===== config.mk =====
export PLATFORM = ihp-sg13g2
export DESIGN_NAME = tilemap_scanner
export DESIGN_NICKNAME = d
export VERILOG_FILES = /design/src/rtl/tile_pkg.sv /design/src/rtl/map_cursor.sv /design/src/rtl/tilemap_scanner.sv
export SDC_FILE = /design/constraint.sdc
export NUM_CORES = 1
export LEC_CHECK = 0
export ABC_AREA = 0
export BUFFER_PORTS_ARGS = -buffer_cell sg13g2_buf_2
export CAP_MARGIN = 20
export CELL_PAD_IN_SITES_DETAIL_PLACEMENT = 1
export CELL_PAD_IN_SITES_GLOBAL_PLACEMENT = 1
export CORE_ASPECT_RATIO = 0.9
export CORE_UTILIZATION = 35
export CTS_BUF_LIST = sg13g2_buf_8 sg13g2_buf_16
export DETAILED_ROUTE_END_ITERATION = 16
export GPL_ROUTABILITY_DRIVEN = 1
export PLACE_DENSITY_LB_ADDON = 0.15
export SLEW_MARGIN = 10
export SYNTH_ARGS = -nofsm -noshare
export SYNTH_HDL_FRONTEND = slang
export SYNTH_SLANG_ARGS = --single-unit

===== constraint.sdc =====
create_clock -name clk -period 1.3 [get_ports clk]
set_input_delay 0.13 -clock clk [delete_from_list [all_inputs] [get_ports clk]]
set_output_delay 0.13 -clock clk [all_outputs]
set_load 0.03 [all_outputs]

===== src/rtl/tile_pkg.sv =====
// Shared tile-map geometry, FSM encoding and draw command layout.
// The tile drawer imports the same geometry so both sides agree on the screen.
package tile_pkg;

  localparam int          MAP_COLS    = 20;
  localparam int          MAP_ROWS    = 15;
  localparam int          TILE_PX     = 8;
  localparam logic [7:0]  SKIP_ID     = 8'hFF;

  // Tile-map RAM address width (MAP_COLS*MAP_ROWS entries fit in 9 bits).
  localparam int          ADDR_W      = 9;

  // Cycles spent in WAIT_ACK before assuming the drawer finished silently.
  localparam int          ACK_TIMEOUT = 4;

  typedef enum logic [2:0] {
    S_IDLE,
    S_FETCH,
    S_WAIT_DATA,
    S_ISSUE,
    S_WAIT_ACK,
    S_WAIT_DONE,
    S_ADVANCE
  } state_e;

  // Command handed to the tile drawer.
  typedef struct packed {
    logic [7:0] tile;
    logic [7:0] x;
    logic [7:0] y;
  } draw_cmd_t;

  // Pixel origin of a tile index along one axis, truncated to the 8-bit bus.
  function automatic logic [7:0] tile_origin(input int unsigned idx,
                                             input int unsigned px);
    logic [31:0] prod;
    prod = idx * px;
    return prod[7:0];
  endfunction

endpackage


===== src/rtl/map_cursor.sv =====
// Column/row cursor over the tile map in row-major order.
// clear wins over step; step on the last tile holds the cursor (the owner
// ends the scan there instead of wrapping).
module map_cursor
  import tile_pkg::*;
#(
  parameter int COLS = MAP_COLS,
  parameter int ROWS = MAP_ROWS,
  parameter int CW   = (COLS > 1) ? $clog2(COLS) : 1,
  parameter int RW   = (ROWS > 1) ? $clog2(ROWS) : 1
) (
  input  logic          clk,
  input  logic          reset,
  input  logic          clear,
  input  logic          step,
  output logic [CW-1:0] col,
  output logic [RW-1:0] row,
  output logic          last
);

  logic [CW-1:0] col_q, col_d;
  logic [RW-1:0] row_q, row_d;
  logic          col_end, row_end;

  assign col_end = (col_q == CW'(COLS - 1));
  assign row_end = (row_q == RW'(ROWS - 1));

  // Next cursor position: clear to origin, or step with wrap at end of row.
  always_comb begin
    col_d = col_q;
    row_d = row_q;
    if (clear) begin
      col_d = '0;
      row_d = '0;
    end else if (step && !(col_end && row_end)) begin
      if (!col_end) begin
        col_d = col_q + CW'(1);
      end else begin
        col_d = '0;
        row_d = row_q + RW'(1);
      end
    end
  end

  // Cursor registers.
  always_ff @(posedge clk) begin
    if (reset) begin
      col_q <= '0;
      row_q <= '0;
    end else begin
      col_q <= col_d;
      row_q <= row_d;
    end
  end

  assign col  = col_q;
  assign row  = row_q;
  assign last = col_end && row_end;

endmodule


===== src/rtl/tilemap_scanner.sv =====
// Walks the tile map once per start request, reads each tile id from the
// map RAM and hands every non-transparent tile to the tile drawer with its
// pixel origin, waiting for the drawer's busy handshake between tiles.
module tilemap_scanner #(
  parameter int         MAP_COLS = tile_pkg::MAP_COLS,
  parameter int         MAP_ROWS = tile_pkg::MAP_ROWS,
  parameter int         TILE_PX  = tile_pkg::TILE_PX,
  parameter logic [7:0] SKIP_ID  = tile_pkg::SKIP_ID
) (
  input  logic                       clk,
  input  logic                       reset,
  input  logic                       start,
  output logic [tile_pkg::ADDR_W-1:0] map_addr,
  input  logic [7:0]                 map_data,
  output logic [7:0]                 tile_address,
  output logic [7:0]                 x_pos,
  output logic [7:0]                 y_pos,
  output logic                       draw,
  input  logic                       drawer_active,
  output logic                       busy,
  output logic                       done
);
  import tile_pkg::*;

  localparam int CW = (MAP_COLS > 1) ? $clog2(MAP_COLS) : 1;
  localparam int RW = (MAP_ROWS > 1) ? $clog2(MAP_ROWS) : 1;

  state_e              state_q, state_d;
  logic [ADDR_W-1:0]   map_addr_q, map_addr_d;
  draw_cmd_t           cmd_q, cmd_d;
  logic                draw_q, draw_d;
  logic                done_q, done_d;
  logic [2:0]          ack_cnt_q, ack_cnt_d;

  logic                cur_clear, cur_step;
  logic [CW-1:0]       col;
  logic [RW-1:0]       row;
  logic                last;

  map_cursor #(
    .COLS (MAP_COLS),
    .ROWS (MAP_ROWS),
    .CW   (CW),
    .RW   (RW)
  ) u_cursor (
    .clk   (clk),
    .reset (reset),
    .clear (cur_clear),
    .step  (cur_step),
    .col   (col),
    .row   (row),
    .last  (last)
  );

  // Next-state and output-register logic for the scan sequence.
  // The map address is loaded on the edge into FETCH so the RAM's one-cycle
  // read is on map_data throughout WAIT_DATA. draw is registered from ISSUE,
  // so drawer_active never reaches it combinationally.
  always_comb begin
    state_d    = state_q;
    map_addr_d = map_addr_q;
    cmd_d      = cmd_q;
    draw_d     = 1'b0;
    done_d     = 1'b0;
    ack_cnt_d  = '0;
    cur_clear  = 1'b0;
    cur_step   = 1'b0;
    case (state_q)
      S_IDLE: begin
        // A start landing on the done pulse belongs to the finished scan.
        if (start && !done_q) begin
          cur_clear  = 1'b1;
          map_addr_d = '0;
          state_d    = S_FETCH;
        end
      end
      S_FETCH: begin
        state_d = S_WAIT_DATA;
      end
      S_WAIT_DATA: begin
        cmd_d.tile = map_data;
        cmd_d.x    = tile_origin(32'(col), TILE_PX);
        cmd_d.y    = tile_origin(32'(row), TILE_PX);
        state_d    = (map_data == SKIP_ID) ? S_ADVANCE : S_ISSUE;
      end
      S_ISSUE: begin
        draw_d  = 1'b1;
        state_d = S_WAIT_ACK;
      end
      S_WAIT_ACK: begin
        if (drawer_active) begin
          state_d = S_WAIT_DONE;
        end else if (ack_cnt_q == 3'(ACK_TIMEOUT - 1)) begin
          // Drawer finished without ever showing active.
          state_d = S_ADVANCE;
        end else begin
          ack_cnt_d = ack_cnt_q + 3'd1;
        end
      end
      S_WAIT_DONE: begin
        if (!drawer_active) state_d = S_ADVANCE;
      end
      S_ADVANCE: begin
        if (last) begin
          done_d  = 1'b1;
          state_d = S_IDLE;
        end else begin
          // Row-major order means the next address is always +1.
          cur_step   = 1'b1;
          map_addr_d = map_addr_q + ADDR_W'(1);
          state_d    = S_FETCH;
        end
      end
      default: state_d = S_IDLE;
    endcase
  end

  // State and output registers; reset overrides everything.
  always_ff @(posedge clk) begin
    if (reset) begin
      state_q    <= S_IDLE;
      map_addr_q <= '0;
      cmd_q      <= '0;
      draw_q     <= 1'b0;
      done_q     <= 1'b0;
      ack_cnt_q  <= '0;
    end else begin
      state_q    <= state_d;
      map_addr_q <= map_addr_d;
      cmd_q      <= cmd_d;
      draw_q     <= draw_d;
      done_q     <= done_d;
      ack_cnt_q  <= ack_cnt_d;
    end
  end

  assign map_addr     = map_addr_q;
  assign tile_address = cmd_q.tile;
  assign x_pos        = cmd_q.x;
  assign y_pos        = cmd_q.y;
  assign draw         = draw_q;
  assign done         = done_q;
  assign busy         = (state_q != S_IDLE);

endmodule


Word-level counts from Yosys, hierarchy flattened
Index checks and enable logic that the tools add are counted.

storage, ports and cells
  bits in registers = 43
  input port bits = 12
  output and inout port bits = 36
  word-level logic and storage cells = 61

cells by class
  $add $sub $neg = 4
  equality and inequality tests = 14
  mux-type cells = 17
  bitwise gates (word level) = 2
  reduce and logical (&&, ||, !) cells = 14

operators with widths
  cell                   number
  $pmux W3 S7            1
  $mux W9                2
  $pmux W9 S2            1
  $mux W3                5
  $add A9 B1 Y9 const B  1
  $eq A3 B2 Y1 const B   3
  $eq A3 B3 Y1 const B   3
  $eq A8 B8 Y1 const B   1
  $mux W1                7
  $ne A2 B2 Y1 const B   3
  $reduce_and A3 Y1      2
  $add A5 B1 Y5 const B  1
  $eq A5 B5 Y1 const B   1
  $mux W5                1
  $add A4 B1 Y4 const B  1
  $eq A4 B4 Y1 const B   1
  $reduce_or A2 Y1       2
  $reduce_or A4 Y1       1
  $add A3 B1 Y3 const B  1
  $eq A3 B1 Y1 const B   1
  $logic_and A1 B1 Y1    3
  $logic_not A3 Y1       1
  $ne A3 B3 Y1 const B   1
  $reduce_bool A3 Y1     1
  other kinds (4)        6

Logic depth before layout (Yosys ltp)
Gate-level depths: netlist of run 1.

  word-level depth = 6
  mapped depth = 8

Hierarchy
From an unflattened synthesis of run 1, not the netlist that was laid out.

unflattened totals
  cells, all modules = 272
  area, all modules = 4205.7 sq um

modules (own cells, without submodules)
  module           times used  cells each  area each (sq um)  sequential area each (sq um)
  tilemap_scanner  1           217         3307.5             1665.6
  map_cursor       1           55          898.1              440.9

Least setup slack after synthesis of run 1
OpenSTA, ideal clock, no wires.

  path type = reg2reg
  start = reg u_cursor.col_q[2], in the netlist u_cursor.col[2]
  end = reg map_addr_q[7], in the netlist map_addr[7]
  setup time = 119 ps
  arrival time = 950 ps
  data required time = 1181 ps
  path slack = 231 ps
  stages on the path, launching flop included = 6
  path buffers = 0
  path through = dfrbpq_1 > nor2_2 > nand4_1 > o21ai_1 > nor4_1 > a21o_1

between the ends
  longest elaborated chain between the ends = 4

RTL lines
  item                         RTL line                RTL
  from (decl)                  map_cursor.sv:21        logic [CW-1:0] col_q, col_d;
  from (signal assigned)       map_cursor.sv:51        col_q <= col_d;
  $eq A5 B5 Y1                 map_cursor.sv:25        assign col_end = (col_q == CW'(COLS - 1));
  $logic_and A1 B1 Y1          map_cursor.sv:58        assign last = col_end && row_end;
  $ne A2 B2 Y1 (no line)       n/a
  $reduce_and A3 Y1 (no line)  n/a
  to (signal assigned)         tilemap_scanner.sv:129  map_addr_q <= map_addr_d;
  to (decl)                    tilemap_scanner.sv:29   logic [ADDR_W-1:0] map_addr_q, map_addr_d;

No other way between the ends.
A chain may end at the register's enable or synchronous reset.

Worst setup path in the final report of run 1
  start = reg u_cursor.col_q[3], in the netlist u_cursor.col[3]
  end = reg map_addr_q[0], in the netlist map_addr[0]

The elaborated chain is that of the path after synthesis.

==> results of run 1 <==
-- worst max-delay path by stage --
stage | startpoint | end | cells after the start
after CTS | state_q[1]$_SDFFE_PP0P_ | map_addr[5]$_SDFFE_PP0P_ | 5
after floorplan | u_cursor.col[2]$_SDFFE_PP0P_ | map_addr[7]$_SDFFE_PP0P_ | 5
after detailed placement | state_q[1]$_SDFFE_PP0P_ | map_addr[5]$_SDFFE_PP0P_ | 5
after global placement | state_q[1]$_SDFFE_PP0P_ | map_addr[5]$_SDFFE_PP0P_ | 6
after global routing | u_cursor.col[3]$_SDFFE_PP0P_ | map_addr[3]$_SDFFE_PP0P_ | 7
final | u_cursor.col[3]$_SDFFE_PP0P_ | map_addr[0]$_SDFFE_PP0P_ | 7
-- power by group through the flow --
| stage | logic [mW] | registers [mW] | clock network (mW) |
|---|---|---|---|
| 5_1_grt | 0.294 | 1.86 | 0.958 |
| 2_1_floorplan | 0.179 | 1.88 | 0 |
| 4_1_cts | 0.261 | 1.86 | 0.901 |
| 3_5_place_dp | 0.261 | 1.87 | 0 |
| 6_report | 0.261 | 1.86 | 0.875 |
| 3_3_place_gp | 0.260 | 1.87 | 0 |
-- Yosys cell counts (2+ instances only) --
cell	count	area [um^2]
inv_1	8	43.5
nand3b_1	4	50.8
buf_2	3	27.2
nand4_1	6	65.3
buf_1	14	102
and2_1	4	36.3
o21ai_1	15	136
nand3_1	5	45.4
buf_4	4	58.1
xnor2_1	3	43.5
nand2_1	47	341
nor4_1	5	54.4
xor2_1	3	43.5
or2_1	3	27.2
nand2b_1	9	81.6
a21oi_1	28	254
nor2b_1	5	45.4
nor2_1	18	131
a21o_1	5	63.5
nor3_1	11	99.8
dfrbpq_1	43	2110
a22oi_1	2	21.7
and4_1	2	29.0
-- worst register-to-register path: stages (launching register included) --
cell,delay [ns]
dfrbpq_1,0.21
nor2_2,0.08
nand4_1,0.14
buf_1,0.14
o21ai_1,0.14
buf_1,0.15
nand3_1,0.10
a21oi_1,0.08
-- kinds of logic after synthesis --
| group | synth area share [%] |
|---|---|
| DFF | 52.4 |
| AOI/OAI and AO/OA | 12.2 |
| muxes | 0.452 |
| buffers and inverters | 5.74 |
| other | 0.361 |
| xor gates and xnor gates | 2.17 |
| and+or+nand+nor | 26.6 |
-- flip-flops by register name, indices dropped and copies added, names as in the netlist --
name and flops:
ack_cnt_q 3, done 1, draw 1, map_addr 9, state_q 3, tile_address 8, u_cursor.col 5, u_cursor.row 4
x_pos 5, y_pos 4
-- metal layers --
metal / part of all wire (%) / wire, um / vias to the layer above
Metal1: - / - / 1060
Metal2: 51 / 4050 / 875
Metal3: 48 / 3810 / 15
Metal4: 0.83 / 66 / 0
Metal5: 0 / 0 / -
-- layout make-up --
type / count / area [um^2]
clock buffer: 9 / 212
tie: 50 / 363
multi-input combinational: 182 / 1670
inverter: 8 / 43.5
timing repair buffer: 70 / 590
clock inverter: 5 / 27.2
fill: 810 / 6030
sequential: 43 / 2110
-- timing repair --
action / 4_1_cts / 5_1_grt
endpoints found under the setup margin: 0 / 9
hold endpoints to repair: 0 / 0
setup buffers: 0 / 1
-- metrics by stage --
| stage | instance area, um^2 | hold WS, ns | utilization (%) | std cells |
|---|---|---|---|---|
| 2_1_floorplan | 4370 | 0.236 | - | 304 |
| 3_3_place_gp | 4750 | 0.258 | 43.1 | 352 |
| 3_5_place_dp | 4750 | 0.281 | 43.1 | 352 |
| 4_1_cts | 4990 | 0.115 | 45.2 | 366 |
| 5_1_grt | 5010 | 0.127 | 45.4 | 367 |
| 6_report | 5010 | 0.124 | 45.4 | 367 |
-- cells in the final DEF, fill, tap and decap left out, drive strengths merged --
cell and count:
nor3 11, and2 4, a21o 5, dfrbpq 43, mux2 1, tiehi 43, and4 2, nor2b 5
tielo 7, inv 13, a22oi 2, nand3 5, nand4 6, a221oi 1, a21oi 28, or2 3
and3 1, or4 1, xnor2 3, nor4 5, xor2 3, o21ai 15, buf 79, nand2b 10
nand3b 4, nor2 19, nand2 48
==> impl_metrics.yaml, run 1 <==
outcome:
  status: "complete, no violations"
grt:
  top_usage_layer: "Metal2"
  metal2_usage_pct: 13.5
  use_metal3_pct: 9.47
  grt_max_degree: 9
  grt_pass1_vias: 2115
  grtUsageTotal_pct: 5.61
  grt_pass1_wl_mm: 12.7
  grt_antenna_before_repair: 0
  grt.overflow.total: 0
  metal4_usage_pct: 0
critical_path:
  max_stage_delay_ns: 0.21
  crit_path_end_kind: "register"
  critical-path-top-delay-family: "simple AND/OR/NAND/NOR gates"
  start_kind: "register"
  worstPathCellList: "nor2_2 -> nand4_1 -> buf_1 -> o21ai_1 -> buf_1 -> nand3_1 -> a21oi_1"
  r2r_start: "u_cursor.col[3]$_SDFFE_PP0P_"
  r2r_setup_slack_ns: 0.14
  path_common_cell: "buf_1"
  path_max_fanout: 5
  arrival_ns: 1.21
  r2r_cells: 7
  timing.rr.end: "map_addr[0]$_SDFFE_PP0P_"
  crit_buf_inv: 2
  critPathKind: "register to register"
  worst_path_max_delay_cell: "dfrbpq_1"
  cp.required_ns: 1.34
clocking:
  clockRootBuffer: "buf_8"
  h-tree-depth: 3
  clkTransAtPathRegs_ns: 0.03
  insertion_delay_ns: 0.17
  max-clock-path-buffers: 2
  cts_tree: "done"
  cts.sinks: 43
  post_cts_resized: 0
  cts_buffers: 9
  ctsHoldBuffers: 0
logic_synthesis:
  synth_cell_types: 32
  syn_avg_cell_area_um2: 15.7
  yosysSeqAreaShare_pct: 52.4
  synth_cells: 256
  synth_warnings: 1
  synth-seq-cells: 43
  synth_flop_cell: "dfrbpq_1"
  synth_area_um2: 4020
floorplanning:
  die_area_um2: 20200
  start_util_pct: 36.4
  num_rows: 26
  core_area_um2: 11000
  tap-cell-count: 0
  ios: 48
  die_y_um: 137
  die_x_um: 148
min_path:
  whs_path_depth: 2
  min_path_type: "input pin to register"
  whs_endpoint: "map_addr[0]$_SDFFE_PP0P_"
  holdCritStartpoint: "reset"
sta:
  period_needed_ns: 1.16
  setup_ws_ns: 0.138
  tightest_slew_ns: 0.227
  fanout_violations: 0
  slew_headroom_pct: 91.0
  hold_viol_final: 0
  rsz0062_at_grt: "no"
  finalSetupViolCount: 0
  fin_skew_ns: 0.00469
  max_freq_mhz: 861
  period_share_pct: 89.4
  drv_slew: 0
  fin_tns_setup_ns: 0
placed_design:
  gp_congestion: 0.487
  preCtsSetupSlack_ns: 0.0727
  dp_hpwl_mm: 6.32
  io_buffers: 40
route:
  avgRoutedWirePerCell_um: 21.6
  ant_nets: 0
  vias: 1950
  firstDrtPassIters: 4
  drc: 0
  drtIter0Drc: 131
  wl_mm: 7.92
  vias_per_cell: 5.31
pwr:
  switching_share_pct: 18.3
  power_switching_mw: 0.549
  intPower_mw: 2.44
  share_seq_of_total_power_pct: 62.0
  ir_drop_uv: 5690
  p_per_area_nw_per_um2: 597
  comb_power_share_pct: 8.7
  p_leak_nw: 361
  power_mw: 2.99
  clock_power_share_pct: 29.3
finish:
  layout-drive-gt1-share_pct: 14.7
  final_nets: 376
  diodes: 0
  areaGrowthSynthToFinish_pct: 24.7
flow_run:
  max_cap_viol_count: 0
Note: power is estimated with default switching activity, not from simulation.
==> run 2, diff against run 1 <==
CORE_UTILIZATION = 43   (was 35)
CTS_CLUSTER_SIZE = 5   (was default)
==> run 2 against run 1 <==
Register-to-register slack hardly changed. First-iteration DRC count down 47%. Worst hold slack got worse by 0.013 ns. Fmax barely moved. Critical path depth decreased by 1. Clock skew decreased by 0.0022 ns. Count of clock-buffer cells in the layout is the same. Largest cell class unchanged.
==> impl_metrics.yaml, run 2 (synthesized netlist as in run 1, its figures left out) <==
outcome:
  status: "complete, no violations"
critical_path:
  crit_path_end_kind: "register"
  path_max_fanout: 8
  worstPathCellList: "buf_1 -> nor2_1 -> nand2_1 -> buf_1 -> nand2_1 -> a21oi_1"
  start_kind: "register"
  critPathKind: "register to register"
  worst_path_max_delay_cell: "dfrbpq_1"
  arrival_ns: 1.21
  cp.required_ns: 1.35
  max_stage_delay_ns: 0.22
finish:
  final_nets: 370
  largest_reg_flops: 9
  layout-drive-gt1-share_pct: 14.4
  areaGrowthSynthToFinish_pct: 23.4
  stdcell_area_um2: 4960
  diodes: 0
  layout_commonest_cell: "nand2_1"
  final_cells: 361
  final_cell_mix: "nand2_1 (47), dfrbpq_1 (43), tiehi (43), buf_2 (40), a21oi_1 (28)"
sta:
  fanout_violations: 0
  max_freq_mhz: 861
  fin_tns_setup_ns: 0
  hold_viol_final: 0
  fin_skew_ns: 0.00253
  tightest_slew_ns: 0.244
  rsz0062_at_grt: "no"
  finalSetupViolCount: 0
  slew_headroom_pct: 90.3
  period_needed_ns: 1.16
  drv_slew: 0
  period_share_pct: 89.4
route:
  ant_nets: 0
  vias_per_cell: 5.28
  firstDrtPassIters: 4
  vias: 1907
  avgRoutedWirePerCell_um: 22.0
  drtIter0Drc: 70
  wl_mm: 7.93
  drc: 0
pwr:
  p_leak_nw: 224
  clock_power_share_pct: 29.1
  ir_drop_uv: 5320
  intPower_mw: 2.44
  share_seq_of_total_power_pct: 62.2
  power_switching_mw: 0.542
  switching_share_pct: 18.2
  comb_power_share_pct: 8.8
  p_per_area_nw_per_um2: 602
clocking:
  cts_tree: "done"
  post_cts_resized: 0
  max-clock-path-buffers: 2
  cts_setup_buffers: 0
  h-tree-depth: 3
  cts.sinks: 43
  clockRootBuffer: "buf_8"
  cts_buffers: 9
  ctsHoldBuffers: 0
  clkTransAtPathRegs_ns: 0.03
  insertion_delay_ns: 0.17
placed_design:
  io_buffers: 40
  gp_congestion: 0.488
  dp_hpwl_mm: 6.33
  placed_area_um2: 4720
  place_inst: 347
floorplanning:
  die_y_um: 127
  start_util_pct: 45.6
  die_x_um: 137
  core_area_um2: 8810
  die_area_um2: 17300
  ios: 48
  num_rows: 23
  tap-cell-count: 0
grt:
  grt_antenna_before_repair: 0
  grtUsageTotal_pct: 6.76
  grt_pass1_vias: 2156
  grt_max_degree: 9
  grt.overflow.total: 0
  grt_pass1_wl_mm: 13.2
min_path:
  min_path_type: "input pin to register"
flow_run:
  max_cap_viol_count: 0
-- run 2: changes by cell type in the layout (fill, tap and decap cells not counted) --
cell and change:
buf_2 -1, buf_1 -4, buf_4 -1
-- run 2: metrics by stage --
step / hold WS [ns] / total power [mW] / worst slack [ns] / util (%)
after global placement: 0.256 / 2.12 / 0.184 / 53.6
after global routing: 0.106 / 3.10 / 0.00863 / 56.3
after floorplan: 0.236 / 2.06 / 0.231 / -
after detailed placement: 0.269 / 2.13 / 0.114 / 53.6
final: 0.111 / 2.98 / 0.138 / 56.3
after CTS: 0.105 / 3.01 / 0.0946 / 56.3
-- run 2: path summary, 6_finish.rpt --
path	startpoint	to	cells past startpoint	slack [ns]
worst max-delay path	state_q[2]$_SDFFE_PP0P_	y_pos[5]$_SDFFE_PP0P_	6	0.14
worst min-delay path	reset	map_addr[8]$_SDFFE_PP0P_	2	0.11
worst max register to register	state_q[2]$_SDFFE_PP0P_	y_pos[5]$_SDFFE_PP0P_	6	0.14
worst min register to register	ack_cnt_q[2]$_SDFF_PP0_	ack_cnt_q[2]$_SDFF_PP0_	2	0.27
-- run 2: power by group through the flow --
| stage | Clock, mW | Sequential, mW | Combinational [mW] |
|---|---|---|---|
| after global placement | 0 | 1.87 | 0.253 |
| after floorplan | 0 | 1.88 | 0.179 |
| after CTS | 0.889 | 1.85 | 0.262 |
| after global routing | 0.951 | 1.86 | 0.295 |
| after detailed placement | 0 | 1.87 | 0.260 |
| final | 0.867 | 1.85 | 0.261 |
-- run 2: per-layer routing --
| layer | part of all wire (%) | track usage [%] | wire, um |
|---|---|---|---|
| Metal2 | 55 | 17.3 | 4350 |
| Metal3 | 44 | 10.7 | 3500 |
| Metal4 | 0.95 | 0 | 75 |
| Metal5 | 0 | 0 | 0 |
-- run 2: final cells by class --
| cell class | count | area, um^2 |
|---|---|---|
| clock inverter | 5 | 27.2 |
| timing repair buffer | 64 | 537 |
| fill | 625 | 3850 |
| sequential | 43 | 2110 |
| inverter | 8 | 43.5 |
| clock buffer | 9 | 212 |
| multi-input combinational | 182 | 1670 |
| tie | 50 | 363 |
-- run 2: critical path: cells and delay by family, from the launching register on --
family | cells | cell delay, ns
flops | 1 | 0.22
buf+inv | 2 | 0.32
compound gates | 1 | 0.07
simple gates | 3 | 0.43
